[src/rtl/hazard_decoder_if.sv]
// Observer-side view of the hazard-light bus: sampled pattern and strobe in,
// recovered mode, lock and error status out.
interface hazard_decoder_if;
    logic       tick;
    logic [2:0] lights;
    logic [1:0] mode;
    logic       locked;
    logic       err;

    modport master (
        output tick,
        output lights,
        input  mode,
        input  locked,
        input  err
    );

    modport slave (
        input  tick,
        input  lights,
        output mode,
        output locked,
        output err
    );
endinterface

[src/rtl/hazard_decoder.sv]
// Classifies transitions between consecutive hazard-light patterns and locks
// onto the display mode once LOCK_COUNT same-class transitions are seen in a row.
module hazard_decoder #(
    parameter int LOCK_COUNT = 3
) (
    input  logic          Clock,
    input  logic          Reset,
    hazard_decoder_if.slave bus
);

    localparam logic [3:0] LOCK_CNT = 4'(LOCK_COUNT);

    typedef enum logic [1:0] {
        IDLE,
        TRACK,
        LOCK
    } state_t;

    // The three directional classes share their encoding with the mode output.
    typedef enum logic [2:0] {
        TR_CALM   = 3'd0,
        TR_R2L    = 3'd1,
        TR_L2R    = 3'd2,
        TR_SWITCH = 3'd3,
        TR_HOLD   = 3'd4,
        TR_ERR    = 3'd5
    } trans_t;

    state_t     state_q, state_d;
    logic [2:0] prev_q, prev_d;
    logic       prev_valid_q, prev_valid_d;
    logic [1:0] cls_q, cls_d;
    logic [3:0] cnt_q, cnt_d;
    logic [1:0] mode_q, mode_d;
    logic       locked_q, locked_d;
    logic       err_q, err_d;

    trans_t     trans;
    logic [1:0] trans_cls;
    logic       cur_legal;
    logic [3:0] cnt_inc;

    function automatic logic is_legal(input logic [2:0] p);
        return (p == 3'b101) || (p == 3'b010) || (p == 3'b100) || (p == 3'b001);
    endfunction

    always_comb begin
        cur_legal = is_legal(bus.lights);
        if (!prev_valid_q || !cur_legal) begin
            trans = TR_ERR;
        end else if (bus.lights == prev_q) begin
            trans = TR_HOLD;
        end else begin
            unique case ({prev_q, bus.lights})
                6'b101_010, 6'b010_101:             trans = TR_CALM;
                6'b001_010, 6'b010_100, 6'b100_001: trans = TR_R2L;
                6'b100_010, 6'b010_001, 6'b001_100: trans = TR_L2R;
                default:                            trans = TR_SWITCH;
            endcase
        end
    end

    assign trans_cls = trans[1:0];

    always_comb begin
        state_d      = state_q;
        prev_d       = prev_q;
        prev_valid_d = prev_valid_q;
        cls_d        = cls_q;
        cnt_d        = cnt_q;
        err_d        = 1'b0;
        cnt_inc      = (cnt_q >= LOCK_CNT) ? cnt_q : cnt_q + 4'd1;

        if (bus.tick) begin
            prev_d       = bus.lights;
            prev_valid_d = cur_legal;

            if (state_q == IDLE) begin
                if (cur_legal) begin
                    state_d = TRACK;
                    cnt_d   = 4'd0;
                end else begin
                    err_d = 1'b1;
                end
            end else begin
                case (trans)
                    TR_CALM, TR_R2L, TR_L2R: begin
                        if (trans_cls == cls_q) begin
                            cnt_d = cnt_inc;
                            if (cnt_inc >= LOCK_CNT) begin
                                state_d = LOCK;
                            end
                        end else begin
                            cls_d   = trans_cls;
                            cnt_d   = 4'd1;
                            state_d = (LOCK_CNT == 4'd1) ? LOCK : TRACK;
                        end
                    end
                    TR_HOLD: begin
                    end
                    TR_SWITCH: begin
                        cnt_d   = 4'd0;
                        state_d = TRACK;
                    end
                    default: begin
                        err_d   = 1'b1;
                        cnt_d   = 4'd0;
                        state_d = cur_legal ? TRACK : IDLE;
                    end
                endcase
            end
        end

        locked_d = (state_d == LOCK);
        mode_d   = (state_d == LOCK) ? cls_d : 2'b11;
    end

    always_ff @(posedge Clock or negedge Reset) begin
        if (!Reset) begin
            state_q      <= IDLE;
            prev_q       <= 3'b000;
            prev_valid_q <= 1'b0;
            cls_q        <= 2'b00;
            cnt_q        <= 4'd0;
            mode_q       <= 2'b11;
            locked_q     <= 1'b0;
            err_q        <= 1'b0;
        end else begin
            state_q      <= state_d;
            prev_q       <= prev_d;
            prev_valid_q <= prev_valid_d;
            cls_q        <= cls_d;
            cnt_q        <= cnt_d;
            mode_q       <= mode_d;
            locked_q     <= locked_d;
            err_q        <= err_d;
        end
    end

    assign bus.mode   = mode_q;
    assign bus.locked = locked_q;
    assign bus.err    = err_q;

endmodule

[src/flat_wrapper.sv]
// flat-port wrapper written by rule: the top's interface ports become plain ports
module hazard_decoder_flat 
#(
    parameter int LOCK_COUNT = 3
)
  (Clock, Reset, bus_tick, bus_lights, bus_mode, bus_locked, bus_err);
  hazard_decoder_if bus_i ();
  input  logic Clock;
  input  logic Reset;
  input wire logic [$bits(bus_i.tick)-1:0] bus_tick;
  input wire logic [$bits(bus_i.lights)-1:0] bus_lights;
  output wire logic [$bits(bus_i.mode)-1:0] bus_mode;
  output wire logic [$bits(bus_i.locked)-1:0] bus_locked;
  output wire logic [$bits(bus_i.err)-1:0] bus_err;
  assign bus_i.tick = bus_tick;
  assign bus_i.lights = bus_lights;
  assign bus_mode = bus_i.mode;
  assign bus_locked = bus_i.locked;
  assign bus_err = bus_i.err;
  hazard_decoder #(.LOCK_COUNT(LOCK_COUNT)) u_core (.Clock(Clock), .Reset(Reset), .bus(bus_i));
endmodule
[config.mk]
export PLATFORM = ihp-sg13g2
export DESIGN_NAME = hazard_decoder_flat
export DESIGN_NICKNAME = d
export VERILOG_FILES = /design/src/rtl/hazard_decoder_if.sv /design/src/rtl/hazard_decoder.sv /design/src/flat_wrapper.sv
export SDC_FILE = /design/constraint.sdc
export NUM_CORES = 1
export LEC_CHECK = 0
export BUFFER_PORTS_ARGS = -buffer_cell sg13g2_buf_2
export CAP_MARGIN = 20
export CORE_AREA = 24 24 87 90
export CTS_CLUSTER_DIAMETER = 120
export CTS_CLUSTER_SIZE = 4
export DETAILED_ROUTE_END_ITERATION = 10
export DIE_AREA = 0 0 111 114
export PLACE_DENSITY = 0.86
export REMOVE_ABC_BUFFERS = 1
export SETUP_SLACK_MARGIN = 0.4
export SLEW_MARGIN = 20
export SYNTH_ARGS = -nofsm -noshare
export SYNTH_HDL_FRONTEND = slang
export SYNTH_SLANG_ARGS = --single-unit
[constraint.sdc]
create_clock -name Clock -period 1.3 [get_ports Clock]
set_input_delay 0.065 -clock Clock [delete_from_list [all_inputs] [get_ports Clock]]
set_output_delay 0.065 -clock Clock [all_outputs]
set_load 0.05 [all_outputs]
## Yosys cells after proc, flatten, opt, wreduce, memory -nomap -nowiden

Cells that the tools add are included.

- Register bits: 16
- Input port bits: 6
- Output and inout port bits: 4
- Logic and storage cells: 70

- Add/sub/neg operators: 1
- $lt $le $gt $ge: 2
- Equality and inequality tests: 21
- Multiplexer cells: 24
- Reductions and logical operators: 14

Operator list:

| cell | count |
|---|---|
| $mux W2 | 10 |
| $eq A6 B5 Y1 const B | 3 |
| $eq A6 B6 Y1 const B | 3 |
| $mux W4 | 4 |
| $eq A6 B4 Y1 const B | 2 |
| $pmux W2 S3 | 2 |
| $eq A3 B2 Y1 const B | 3 |
| $eq A3 B3 Y1 const B | 3 |
| $reduce_or A3 Y1 | 3 |
| $ge A4 B2 Y1 const B | 2 |
| $pmux W4 S2 | 1 |
| $eq A3 B1 Y1 const B | 2 |
| $mux W3 | 2 |
| $mux W1 | 5 |
| $reduce_or A5 Y1 | 1 |
| $add A4 B1 Y4 const B | 1 |
| $logic_or A1 B1 Y1 | 4 |
| $ne A2 B1 Y1 const B | 2 |
| $eq A3 B3 Y1 | 1 |
| $logic_not A3 Y1 | 1 |
| $reduce_and A3 Y1 | 1 |
| $eq A2 B2 Y1 | 1 |
| $eq A2 B2 Y1 const B | 1 |
| $logic_not A1 Y1 | 2 |
| other kinds (2) | 2 |

## Logic depth before layout (Yosys ltp)

Gate-level depths: netlist of run 1.

- Word-level depth: 14
- Gate-level depth with buffers: 8
- Depth with buffers taken out: 7

## Least setup slack after synthesis of run 1

No wires, ideal clock.

- Path type: reg-to-reg
- From: register u_core.prev_q[2]
- To: register u_core.mode_q[0] (netlist: u_core.bus.mode[0])
- Library setup time: 0.136 ns
- Data arrival time: 1.228 ns
- Required time: 1.164 ns
- Path slack: -0.063 ns
- Stages on the path, launching flop included: 9
- Buffers on the path: 1
- Period minus slack after synthesis: 1.363 ns
- Cells stage by stage: dfrbpq_1 -> buf_4 -> or2_1 -> o21ai_1 -> a221oi_1 -> a21o_1 -> a221oi_1 -> nand3b_1 -> a221oi_1

- Cells in the longest elaborated chain, start to end: 12
- Elaborated cells between the ends (all ways): 32
- Those cells by class: eq/ne: 15; mux: 12; reduce/logical: 5

RTL lines:

| item | RTL line | text |
|---|---|---|
| start: declaration | hazard_decoder.sv:30 | `logic [2:0] prev_q, prev_d;` |
| start signal: assignment | hazard_decoder.sv:130 | `prev_q <= prev_d;` |
| $eq A6 B6 Y1 (tied with other cells) | hazard_decoder.sv:54 | `unique case ({prev_q, bus.lights})` |
| $reduce_or A3 Y1 or $reduce_or A2 Y1 (tied branches) | hazard_decoder.sv:54 |  |
| $pmux W2 S3 | hazard_decoder.sv:54 |  |
| $mux W3 * | hazard_decoder.sv:51 | `end else if (bus.lights == prev_q) begin` |
| $mux W3 * | hazard_decoder.sv:49 | `if (!prev_valid_q \|\| !cur_legal) begin` |
| $eq A3 B1 Y1 (tied with other cells) | hazard_decoder.sv:86 | `case (trans)` |
| $reduce_or A3 Y1 or $mux W2 (tied branches) | hazard_decoder.sv:86, hazard_decoder.sv:88 |  |
| $pmux W2 S3 | hazard_decoder.sv:86 |  |
| $mux W2 | hazard_decoder.sv:78 | `if (state_q == IDLE) begin` |
| $mux W2 | hazard_decoder.sv:74 | `if (bus.tick) begin` |
| $eq A2 B2 Y1 | hazard_decoder.sv:115 | `mode_d = (state_d == LOCK) ? cls_d : 2'b11;` |
| $mux W2 * | hazard_decoder.sv:115 |  |
| end signal: assignment | hazard_decoder.sv:134 | `mode_q <= mode_d;` |
| end: declaration | hazard_decoder.sv:34 | `logic [1:0] mode_q, mode_d;` |

Mark *: on every way between the ends. The rest lies on a longest branch, timed or not.
A chain may end at the register's enable or synchronous reset.

## Final worst setup path of run 1

- From: register u_core.prev_q[2]
- To: register u_core.locked_q (netlist: u_core.bus.locked)

- Cells in the longest elaborated chain, start to end: 11
- Elaborated cells between the ends (all ways): 27
- Those cells by class: eq/ne: 15; mux: 7; reduce/logical: 5

RTL lines:

| item | RTL line | text |
|---|---|---|
| $eq A6 B6 Y1 (tied with other cells) | hazard_decoder.sv:54 |  |
| $reduce_or A3 Y1 or $reduce_or A2 Y1 (tied branches) | hazard_decoder.sv:54 |  |
| $pmux W2 S3 | hazard_decoder.sv:54 |  |
| $mux W3 * | hazard_decoder.sv:51 |  |
| $mux W3 * | hazard_decoder.sv:49 |  |
| $eq A3 B1 Y1 (tied with other cells) | hazard_decoder.sv:86 |  |
| $reduce_or A3 Y1 or $mux W2 (tied branches) | hazard_decoder.sv:86, hazard_decoder.sv:88 |  |
| $pmux W2 S3 * | hazard_decoder.sv:86 |  |
| $mux W2 * | hazard_decoder.sv:78 |  |
| $mux W2 * | hazard_decoder.sv:74 |  |
| $eq A2 B2 Y1 * | hazard_decoder.sv:114 | `locked_d = (state_d == LOCK);` |
| named net u_core.locked_d | hazard_decoder.sv:35 | `logic locked_q, locked_d;` |
| end signal: assignment | hazard_decoder.sv:135 | `locked_q <= locked_d;` |
| end: declaration | hazard_decoder.sv:35 |  |

The timed path passes the listed nets; every way through them passes the cells marked *.

==> results.toml, run 1 <==
[status]
status = "complete, but fails checks"
violations = "negative setup slack"

[floorplanning]
core-area_um2 = 3800
ios = 10
dieArea_um2 = 12700
die_h_um = 114
start_util = 0.526
taps = 0
die_w_um = 111
row_count = 16

[routing]
ant_nets = 0
via_per_inst = 5.95
vias = 1244
dr.pass1.iters = 4
drt_iter0_drc = 188
routed_wirelength_um = 4240
wl_per_cell_um = 20.3
drcViolationCount = 0

[setup_path]
crit_slowest_cell = "dfrbpq_2"
cpLargestDelayFamily = "buffers and inverters"
critical_path.cell_chain = "buf_1 -> buf_1 -> xnor2_1 -> nand3_1 -> buf_4 -> nand4_1 -> nor4_2 -> buf_1 -> buf_1 -> a21oi_1 -> a21o_1 -> buf_1 -> a22oi_1"
cp_common_cell = "buf_1"
arrival_ps = 1640
critPathBufInv = 6
critPathKind = "register to register"
rr_endpoint = "u_core.bus.locked$_DFF_PN0_"
critPathMaxStageDelay_ps = 210
rrSetupSlack_ps = -290
endpoint_kind = "register"
reg2reg_depth = 13
r2r-start = "u_core.prev_q[2]$_DFFE_PN0P_"
worstSetupStartpointType = "register"
worstPathMaxFanout = 6
critPathRequiredTime_ps = 1350

[finish]
syn_to_final_growth_pct = 29.1
drive_gt1_frac = 0.163
final_area_um2 = 2580
final_common_cell = "buf_1"
antenna_cells = 0
final_util = 0.679
layoutNonFillerInstCount = 209
final_cell_mix = "62 x buf_1, 19 x buf_2, 13 x dfrbpq_1"
n_fill_cell = 184
final_nets = 217

[pwr]
swShare = 0.246
power.density_nw_per_um2 = 487
p_comb_frac = 0.250
p_total_w = 0.00126
ir_drop_mv = 4.66
internal_power_w = 0.000949
pwr-share-seq = 0.605
leakagePower_nw = 90.7
power.switching_w = 0.000309
clockPowerShare = 0.145

[placement]
placedCellCount = 183
place.gp.congestion = 0.490
place_area_um2 = 2360
numPortBuffers = 9
dpl.hpwl_um = 3080

[grt]
grt_max_degree = 9
antenna_found_initial = 0
grt_usage = 0.0510
grt_pass1_wl_um = 7070
grt_pass1_vias = 1183
grt.overflow.total = 0

[sta]
rsz0062_at_grt = "true"
setup_ws_ps = -289
slew_violations = 0
worstMarginPinSlew_ps = 257
finalSetupViolations = 10
post-route-min-period_ps = 1590
final_hold_viol_count = 0
finalCritPeriodShare = 1.22
drv_fanout = 0
fmax_mhz = 629
finClkSkew_ps = 9.71
max_slew_margin = 0.897

[yosys]
synth_compound_area_frac = 0.206
synthMuxAreaShare = 0.0281
synth-xor-area-share = 0.0290
synth_cells = 133
synthSimpleGateAreaFrac = 0.286
ys_ff_latch = 16
synth_comb_area_leader = "simple AND/OR/NAND/NOR gates"
ys_types = 34
postSynthAreaPerCell_um2 = 15.0
yosysWarnings = 1
synthesis.area_um2 = 2000
synth_seq_area_share = 0.392

[clocking]
clock_sinks = 16
cts_hold_buffers = 0
cts_tree = "built"
clk_path_buf_depth = 2
cts_root_buffer = "buf_2"
htreeDepth = 2
numCtsBuffers = 5
clk_pin_slew_worst_paths_ps = 50
clock_latency_ps = 190

[run]
max_cap_violations = 0

[hold_path]
hold_class = "input pin to async pin"
-- logic make-up after synthesis --
| group | after synthesis |
|---|---|
| XOR/XNOR | 4 |
| flip-flops | 16 |
| buffers and inverters | 14 |
| multiplexers | 3 |
| AND/OR/NAND/NOR | 58 |
| AO/OA/AOI/OAI | 38 |
-- worst reg2reg max path, delay by kind of cell, from the launching register on --
family | cells | stage delay [ps]
xor+xnor | 1 | 100
flops | 1 | 210
simple gates | 3 | 350
compound gates | 3 | 260
buf+inv | 6 | 530
-- final cells by class --
| type | count | area [um^2] | share of cell area |
|---|---|---|---|
| clock buffers | 5 | 45.4 | 0.0176 |
| inverters | 8 | 45.4 | 0.0176 |
| repair buffers | 77 | 591 | 0.229 |
| multi-input cells | 103 | 1110 | 0.430 |
| flip-flops and latches | 16 | 789 | 0.305 |
-- worst max path at each step --
stage,slack (ps),cells after the start,endpoint,startpoint
global route,-390,13,u_core.bus.locked$_DFF_PN0_,u_core.prev_q[2]$_DFFE_PN0P_
finish,-290,13,u_core.bus.locked$_DFF_PN0_,u_core.prev_q[2]$_DFFE_PN0P_
global placement,-120,8,u_core.bus.mode[1]$_DFF_PN1_,u_core.prev_q[2]$_DFFE_PN0P_
CTS,-160,8,u_core.bus.mode[0]$_DFF_PN1_,u_core.prev_q[2]$_DFFE_PN0P_
floorplan,-60,7,u_core.bus.mode[0]$_DFF_PN1_,u_core.prev_q[2]$_DFFE_PN0P_
detailed placement,-190,9,u_core.bus.mode[1]$_DFF_PN1_,u_core.prev_q[2]$_DFFE_PN0P_
-- state kept, by name (all words and copies together), names as in the netlist --
name                 flops
u_core.bus.err           1
u_core.bus.locked        1
u_core.bus.mode          2
u_core.cls_q             2
u_core.cnt_q             4
u_core.prev_q            3
u_core.prev_valid_q      1
u_core.state_q           2
-- cells in the mapped netlist --
cell	instances	share of area
a21o_1	6	0.038
a21o_2	1	0.0073
a21oi_1	9	0.041
a221oi_1	6	0.044
a22oi_1	4	0.022
and2_1	7	0.032
and3_1	2	0.013
and4_1	2	0.015
buf_1	2	0.0073
buf_2	1	0.0045
buf_4	2	0.015
buf_8	1	0.012
dfrbpq_1	16	0.39
inv_1	8	0.022
mux2_1	2	0.018
mux2_2	1	0.010
nand2_1	5	0.018
nand2_2	1	0.0054
nand2b_1	9	0.041
nand3_1	2	0.0091
nand3b_1	4	0.025
nand4_1	1	0.0054
nor2_1	8	0.029
nor2_2	1	0.0054
nor2b_1	2	0.0091
nor3_1	5	0.023
nor3_2	1	0.0082
nor4_2	1	0.011
o21ai_1	12	0.054
or2_1	4	0.018
or2_2	1	0.0054
or3_1	1	0.0063
or4_1	1	0.0073
xnor2_1	4	0.029
-- per-layer routing --
metal   global-route usage  up-vias  wire length (um)
Metal2               0.145      545              2360
Metal5                   0        -                 0
Metal3              0.0634       61              1520
Metal1                   -      638                 -
Metal4             0.00810        0               357
-- power by group through the flow --
stage	Clock (W)	Sequential [W]	Combinational, W
5_1_grt	0.000211	0.000766	0.000347
3_5_place_dp	0	0.000766	0.000271
4_1_cts	0.000188	0.000759	0.000298
2_1_floorplan	0	0.000762	0.000152
3_3_place_gp	0	0.000764	0.000258
6_report	0.000182	0.000761	0.000314
-- through the flow --
step,setup slack [ps],setup TNS (ps),hold slack [ps]
floorplan,-63.9,-422,139
global placement,-116,-606,264
detailed placement,-195,-1200,267
CTS,-157,-1120,67.3
global route,-391,-3490,57.5
finish,-289,-2280,74.8
-- timing repair --
action / CTS / global route
endpoints found under the hold margin: 0 / 0
pin swaps: 12 / 12
setup buffers: 16 / 5
gates cloned: 0 / 0
endpoints found under the setup margin: 11 / 11
resized for setup: 5 / 4
(Power assumes the default switching activity.)
==> run 2: changes to the inputs <==
--- a/config.mk
+++ b/config.mk
@@ -6,7 +6,7 @@
 export NUM_CORES = 1
 export LEC_CHECK = 0
 export BUFFER_PORTS_ARGS = -buffer_cell sg13g2_buf_2
-export CAP_MARGIN = 20
+export CAP_MARGIN = 10
 export CORE_AREA = 24 24 87 90
 export CTS_CLUSTER_DIAMETER = 120
 export CTS_CLUSTER_SIZE = 4
==> constraint.sdc (replaced) <==
create_clock -name Clock -period 1.3 [get_ports Clock]
set_input_delay 0.26 -clock Clock [delete_from_list [all_inputs] [get_ports Clock]]
set_output_delay 0.26 -clock Clock [all_outputs]
set_load 0.05 [all_outputs]
==> results.toml, run 2 (synthesis gave the netlist of run 1 again) <==
[status]
status = "complete, but fails checks"
violations = "negative setup slack"

[run]
max_cap_violations = 0

[finish]
layoutNonFillerInstCount = 202
final_nets = 210
antenna_cells = 0
largest_reg_flops = 4
final_area_um2 = 2590
drive_gt1_frac = 0.193
largest-register = "u_core.cnt_q"
top_regs = "u_core.cnt_q (4), u_core.prev_q (3)"
final-seq-area_um2 = 789
final_common_cell = "buf_1"
syn_to_final_growth_pct = 29.6
n_fill_cell = 198
final_util = 0.682
final_cell_mix = "51 x buf_1, 19 x buf_2, 13 x dfrbpq_1"
multiInputGateArea_um2 = 1120

[sta]
drv_fanout = 0
final_hold_viol_count = 0
finalSetupViolations = 10
finClkSkew_ps = 9.15
slew_violations = 0
fmax_mhz = 648
hold_ws_ps = 244
rsz0062_at_grt = "true"
post-route-min-period_ps = 1540
finalCritPeriodShare = 1.19
max_slew_margin = 0.901
worstMarginPinSlew_ps = 248
setup_ws_ps = -244

[floorplanning]
core-area_um2 = 3800
ios = 10
row_count = 16
die_w_um = 111
taps = 0
die_h_um = 114
dieArea_um2 = 12700
start_util = 0.526

[clocking]
cts_hold_buffers = 0
cts_tree = "built"
htreeDepth = 2
numCtsBuffers = 5
clk_pin_slew_worst_paths_ps = 50
cts_root_buffer = "buf_2"
clock_latency_ps = 190
clock_sinks = 16
clk_path_buf_depth = 2

[setup_path]
rrSetupSlack_ps = -240
critPathMaxStageDelay_ps = 210
cpLargestDelayFamily = "compound AO/OA/AOI/OAI gates"
endpoint_kind = "register"
critPathKind = "register to register"
rr_endpoint = "u_core.state_q[1]$_DFF_PN0_"
reg2reg_depth = 10
arrival_ps = 1610
worstPathMaxFanout = 4
critPathRequiredTime_ps = 1370
worstSetupStartpointType = "register"
r2r-start = "u_core.prev_q[2]$_DFFE_PN0P_"
crit_slowest_cell = "dfrbpq_2"
critical_path.cell_chain = "or2_1 -> o21ai_1 -> buf_2 -> a22oi_1 -> o21ai_1 -> a221oi_1 -> nand3b_1 -> buf_1 -> buf_1 -> nand2_1"
critPathBufInv = 3

[pwr]
p_total_w = 0.00127
ir_drop_mv = 3.89
power.density_nw_per_um2 = 489
leakagePower_nw = 89.4

[routing]
dr.pass1.iters = 4
drt_iter0_drc = 165
drcViolationCount = 0
routed_wirelength_um = 4550
ant_nets = 0
vias = 1276
via_per_inst = 6.32
wl_per_cell_um = 22.5

[grt]
grt_pass1_wl_um = 7370
grt_pass1_vias = 1186
grt.overflow.total = 0
antenna_found_initial = 0
grt_usage = 0.0542
grt_max_degree = 9

[hold_path]
hold_class = "input pin to async pin"

[placement]
dpl.hpwl_um = 3370
place.gp.congestion = 0.496
place_area_um2 = 2390
placedCellCount = 187
numPortBuffers = 9
[run 2: worst register-to-register path: stages (launching register included)]
cell,delay [ps]
dfrbpq_2,210
or2_1,120
o21ai_1,130
buf_2,130
a22oi_1,90
o21ai_1,160
a221oi_1,170
nand3b_1,210
buf_1,110
buf_1,60
nand2_1,40
[run 2: stage by stage]
step | TNS [ps] | worst slack, ps
2_1_floorplan | -881 | -115
3_3_place_gp | -2120 | -248
3_5_place_dp | -2910 | -333
4_1_cts | -1420 | -198
5_1_grt | -2900 | -348
6_report | -1880 | -244
[run 2: power breakdown]
group	total (W)	internal (W)	switching, W
Combinational	0.000332	0.000156	0.000176
Clock	0.000182	0.0000760	0.000106
Sequential	0.000754	0.000722	0.0000322
[run 2: cell type report]
cell class | instances | share of cell area
clock buffer | 5 | 0.0175
multi-input combinational | 103 | 0.431
timing repair buffer | 70 | 0.230
sequential | 16 | 0.304
inverter | 8 | 0.0168
[run 2: metal layers]
layer,vias up,wire length (um),GRT usage
Metal1,627,-,-
Metal2,569,2500,0.165
Metal3,80,1530,0.0625
Metal4,0,509,0.00463
Metal5,-,0,0
[run 2: how the worst max path moves through the flow]
stage,start,to,slack [ps],cells past startpoint
2_1_floorplan,bus_lights[0],u_core.bus.mode[0]$_DFF_PN1_,-110,7
3_3_place_gp,bus_lights[1],u_core.bus.mode[0]$_DFF_PN1_,-250,9
3_5_place_dp,bus_lights[2],u_core.bus.mode[1]$_DFF_PN1_,-330,9
4_1_cts,u_core.prev_q[2]$_DFFE_PN0P_,u_core.bus.mode[1]$_DFF_PN1_,-200,8
5_1_grt,u_core.prev_q[2]$_DFFE_PN0P_,u_core.state_q[1]$_DFF_PN0_,-350,10
6_report,u_core.prev_q[2]$_DFFE_PN0P_,u_core.state_q[1]$_DFF_PN0_,-240,10
[run 2: timing repair]
| action | 4_1_cts | 5_1_grt |
|---|---|---|
| setup endpoints to repair | 11 | 12 |
| cloned | 0 | 0 |
| setup buffers | 4 | 6 |
| resized for setup | 10 | 8 |
| pin swaps | 17 | 12 |
==> run 3: changes to the inputs <==
--- a/config.mk
+++ b/config.mk
@@ -12,7 +12,7 @@
 export CTS_CLUSTER_SIZE = 4
 export DETAILED_ROUTE_END_ITERATION = 10
 export DIE_AREA = 0 0 111 114
-export PLACE_DENSITY = 0.86
+export PLACE_DENSITY = 0.83
 export REMOVE_ABC_BUFFERS = 1
 export SETUP_SLACK_MARGIN = 0.4
 export SLEW_MARGIN = 20
==> constraint.sdc (replaced) <==
create_clock -name Clock -period 1.9 [get_ports Clock]
set_input_delay 0.38 -clock Clock [delete_from_list [all_inputs] [get_ports Clock]]
set_output_delay 0.38 -clock Clock [all_outputs]
set_load 0.05 [all_outputs]
==> results.toml, run 3 (synthesis gave the netlist of run 1 again) <==
[floorplanning]
ios = 10
taps = 0
dieArea_um2 = 12700
die_h_um = 114
die_w_um = 111
core-area_um2 = 3800
start_util = 0.526
row_count = 16

[routing]
metal2Wirelength_um = 2320
ant_nets = 0
vias = 1228
via_per_inst = 7.02
dr_wl_metal4_um = 657
drcViolationCount = 0
wl_per_cell_um = 26.1
drt_iter0_drc = 171
dr.pass1.iters = 4
routed_wirelength_um = 4560
dr_wl_metal3_um = 1580

[placement]
dpl.hpwl_um = 2710
placedCellCount = 143
place.gp.congestion = 0.487
numPortBuffers = 9

[finish]
antenna_cells = 0
syn_to_final_growth_pct = 22.8
final_common_cell = "buf_1"
layoutNonFillerInstCount = 175
final_cell_mix = "29 x buf_1, 13 x buf_2, 13 x dfrbpq_1"
top_regs = "u_core.cnt_q (4), u_core.prev_q (3)"
largest_reg_flops = 4
drive_gt1_frac = 0.194
final_nets = 183
n_fill_cell = 184
largest-register = "u_core.cnt_q"

[sta]
worstMarginPinSlew_ps = 240
fmax_mhz = 602
max_slew_margin = 0.904
drv_fanout = 0
post-route-min-period_ps = 1660
finalSetupViolations = 0
finClkSkew_ps = 3.62
slew_violations = 0
finalCritPeriodShare = 0.874
final_hold_viol_count = 0
setup_tns_ps = 0
rsz0062_at_grt = "true"

[grt]
grt_usage = 0.0445
antenna_found_initial = 0
grt_max_degree = 9
grt_pass1_wl_um = 6180
grt_pass1_vias = 1008
grt.overflow.total = 0

[pwr]
power.density_nw_per_um2 = 349
ir_drop_mv = 2.43
leakagePower_nw = 103
p_total_w = 0.000857

[setup_path]
critPathRequiredTime_ps = 1960
cpLargestDelayFamily = "compound AO/OA/AOI/OAI gates"
crit_slowest_cell = "a221oi_1"
critPathMaxStageDelay_ps = 270
endpoint_kind = "register"
worstSetupStartpointType = "input pin"
critPathKind = "input pin to register"
arrival_ps = 1720
critPathBufInv = 5
critical_path.cell_chain = "buf_16 -> buf_8 -> nand3b_1 -> o21ai_1 -> a221oi_1 -> a21o_1 -> a221oi_1 -> buf_2 -> nand3b_1 -> buf_1 -> buf_1 -> nand2_1"
worstPathMaxFanout = 7

[status]
status = "finished clean"

[clocking]
clock_latency_ps = 180
clk_pin_slew_worst_paths_ps = 40
cts_hold_buffers = 0
cts_root_buffer = "buf_2"
htreeDepth = 2
clock_sinks = 16
cts_tree = "built"
clk_path_buf_depth = 2
numCtsBuffers = 5

[run]
max_cap_violations = 0

[hold_path]
hold_class = "register to register"
[run 3: cell count changes in the layout (fill, tap and decap cells not counted), moves of 2 or more]
cell     before  now
a21oi_1       7    9
a21oi_2       2    0
buf_1        51   29
buf_16        0    2
buf_2        19   13
[run 3: path summary, 6_finish.rpt]
path / startpoint / cells past startpoint / end / slack [ps]
setup / recovery: bus_lights[2] / 12 / u_core.state_q[1]$_DFF_PN0_ / 240
hold / removal: u_core.cnt_q[3]$_DFFE_PN0P_ / 1 / u_core.cnt_q[3]$_DFFE_PN0P_ / 290
setup reg to reg: u_core.prev_q[2]$_DFFE_PN0P_ / 10 / u_core.state_q[1]$_DFF_PN0_ / 300
hold reg to reg: u_core.cnt_q[3]$_DFFE_PN0P_ / 1 / u_core.cnt_q[3]$_DFFE_PN0P_ / 290
max in group asynchronous: Reset / 2 / u_core.bus.err$_DFF_PN0_ / 1260
min in group asynchronous: Reset / 1 / u_core.bus.mode[0]$_DFF_PN1_ / 370
[run 3: metrics by stage]
| stage | hold slack, ps | cell area (um^2) | utilization | setup WS [ps] |
|---|---|---|---|---|
| 2_1_floorplan | 255 | 1930 | - | 365 |
| 3_3_place_gp | 265 | 2060 | 0.541 | 152 |
| 3_5_place_dp | 268 | 2060 | 0.541 | 72.6 |
| 4_1_cts | 280 | 2260 | 0.593 | 400 |
| 5_1_grt | 298 | 2460 | 0.646 | 194 |
| 6_report | 288 | 2460 | 0.646 | 240 |
[run 3: metal layers]
metal   part of all wire  vias to the layer above  track usage
Metal1                 -                      568            -
Metal2              0.51                      558        0.131
Metal3              0.35                      102       0.0563
Metal4              0.14                        0      0.00154
Metal5                 0                        -            0
[run 3: layout make-up]
class                           instances  area (um^2)  area share
Sequential cell                        16          789       0.321
Clock buffer                            5         45.4      0.0185
Inverter                                8         43.5      0.0177
Timing Repair Buffer                   43          459       0.187
Multi-Input combinational cell        103         1120       0.456
[run 3: power by group]
group / switching [W] / total, W / internal, W
Combinational: 0.000117 / 0.000217 / 0.000100
Sequential: 0.0000263 / 0.000521 / 0.000494
Clock: 0.0000675 / 0.000119 / 0.0000519
[run 3: repair_timing]
item	CTS	global route
setup buffers	13	14
pin swaps	10	22
endpoints found under the setup margin	9	9
resized for setup	10	11
cloned	0	0
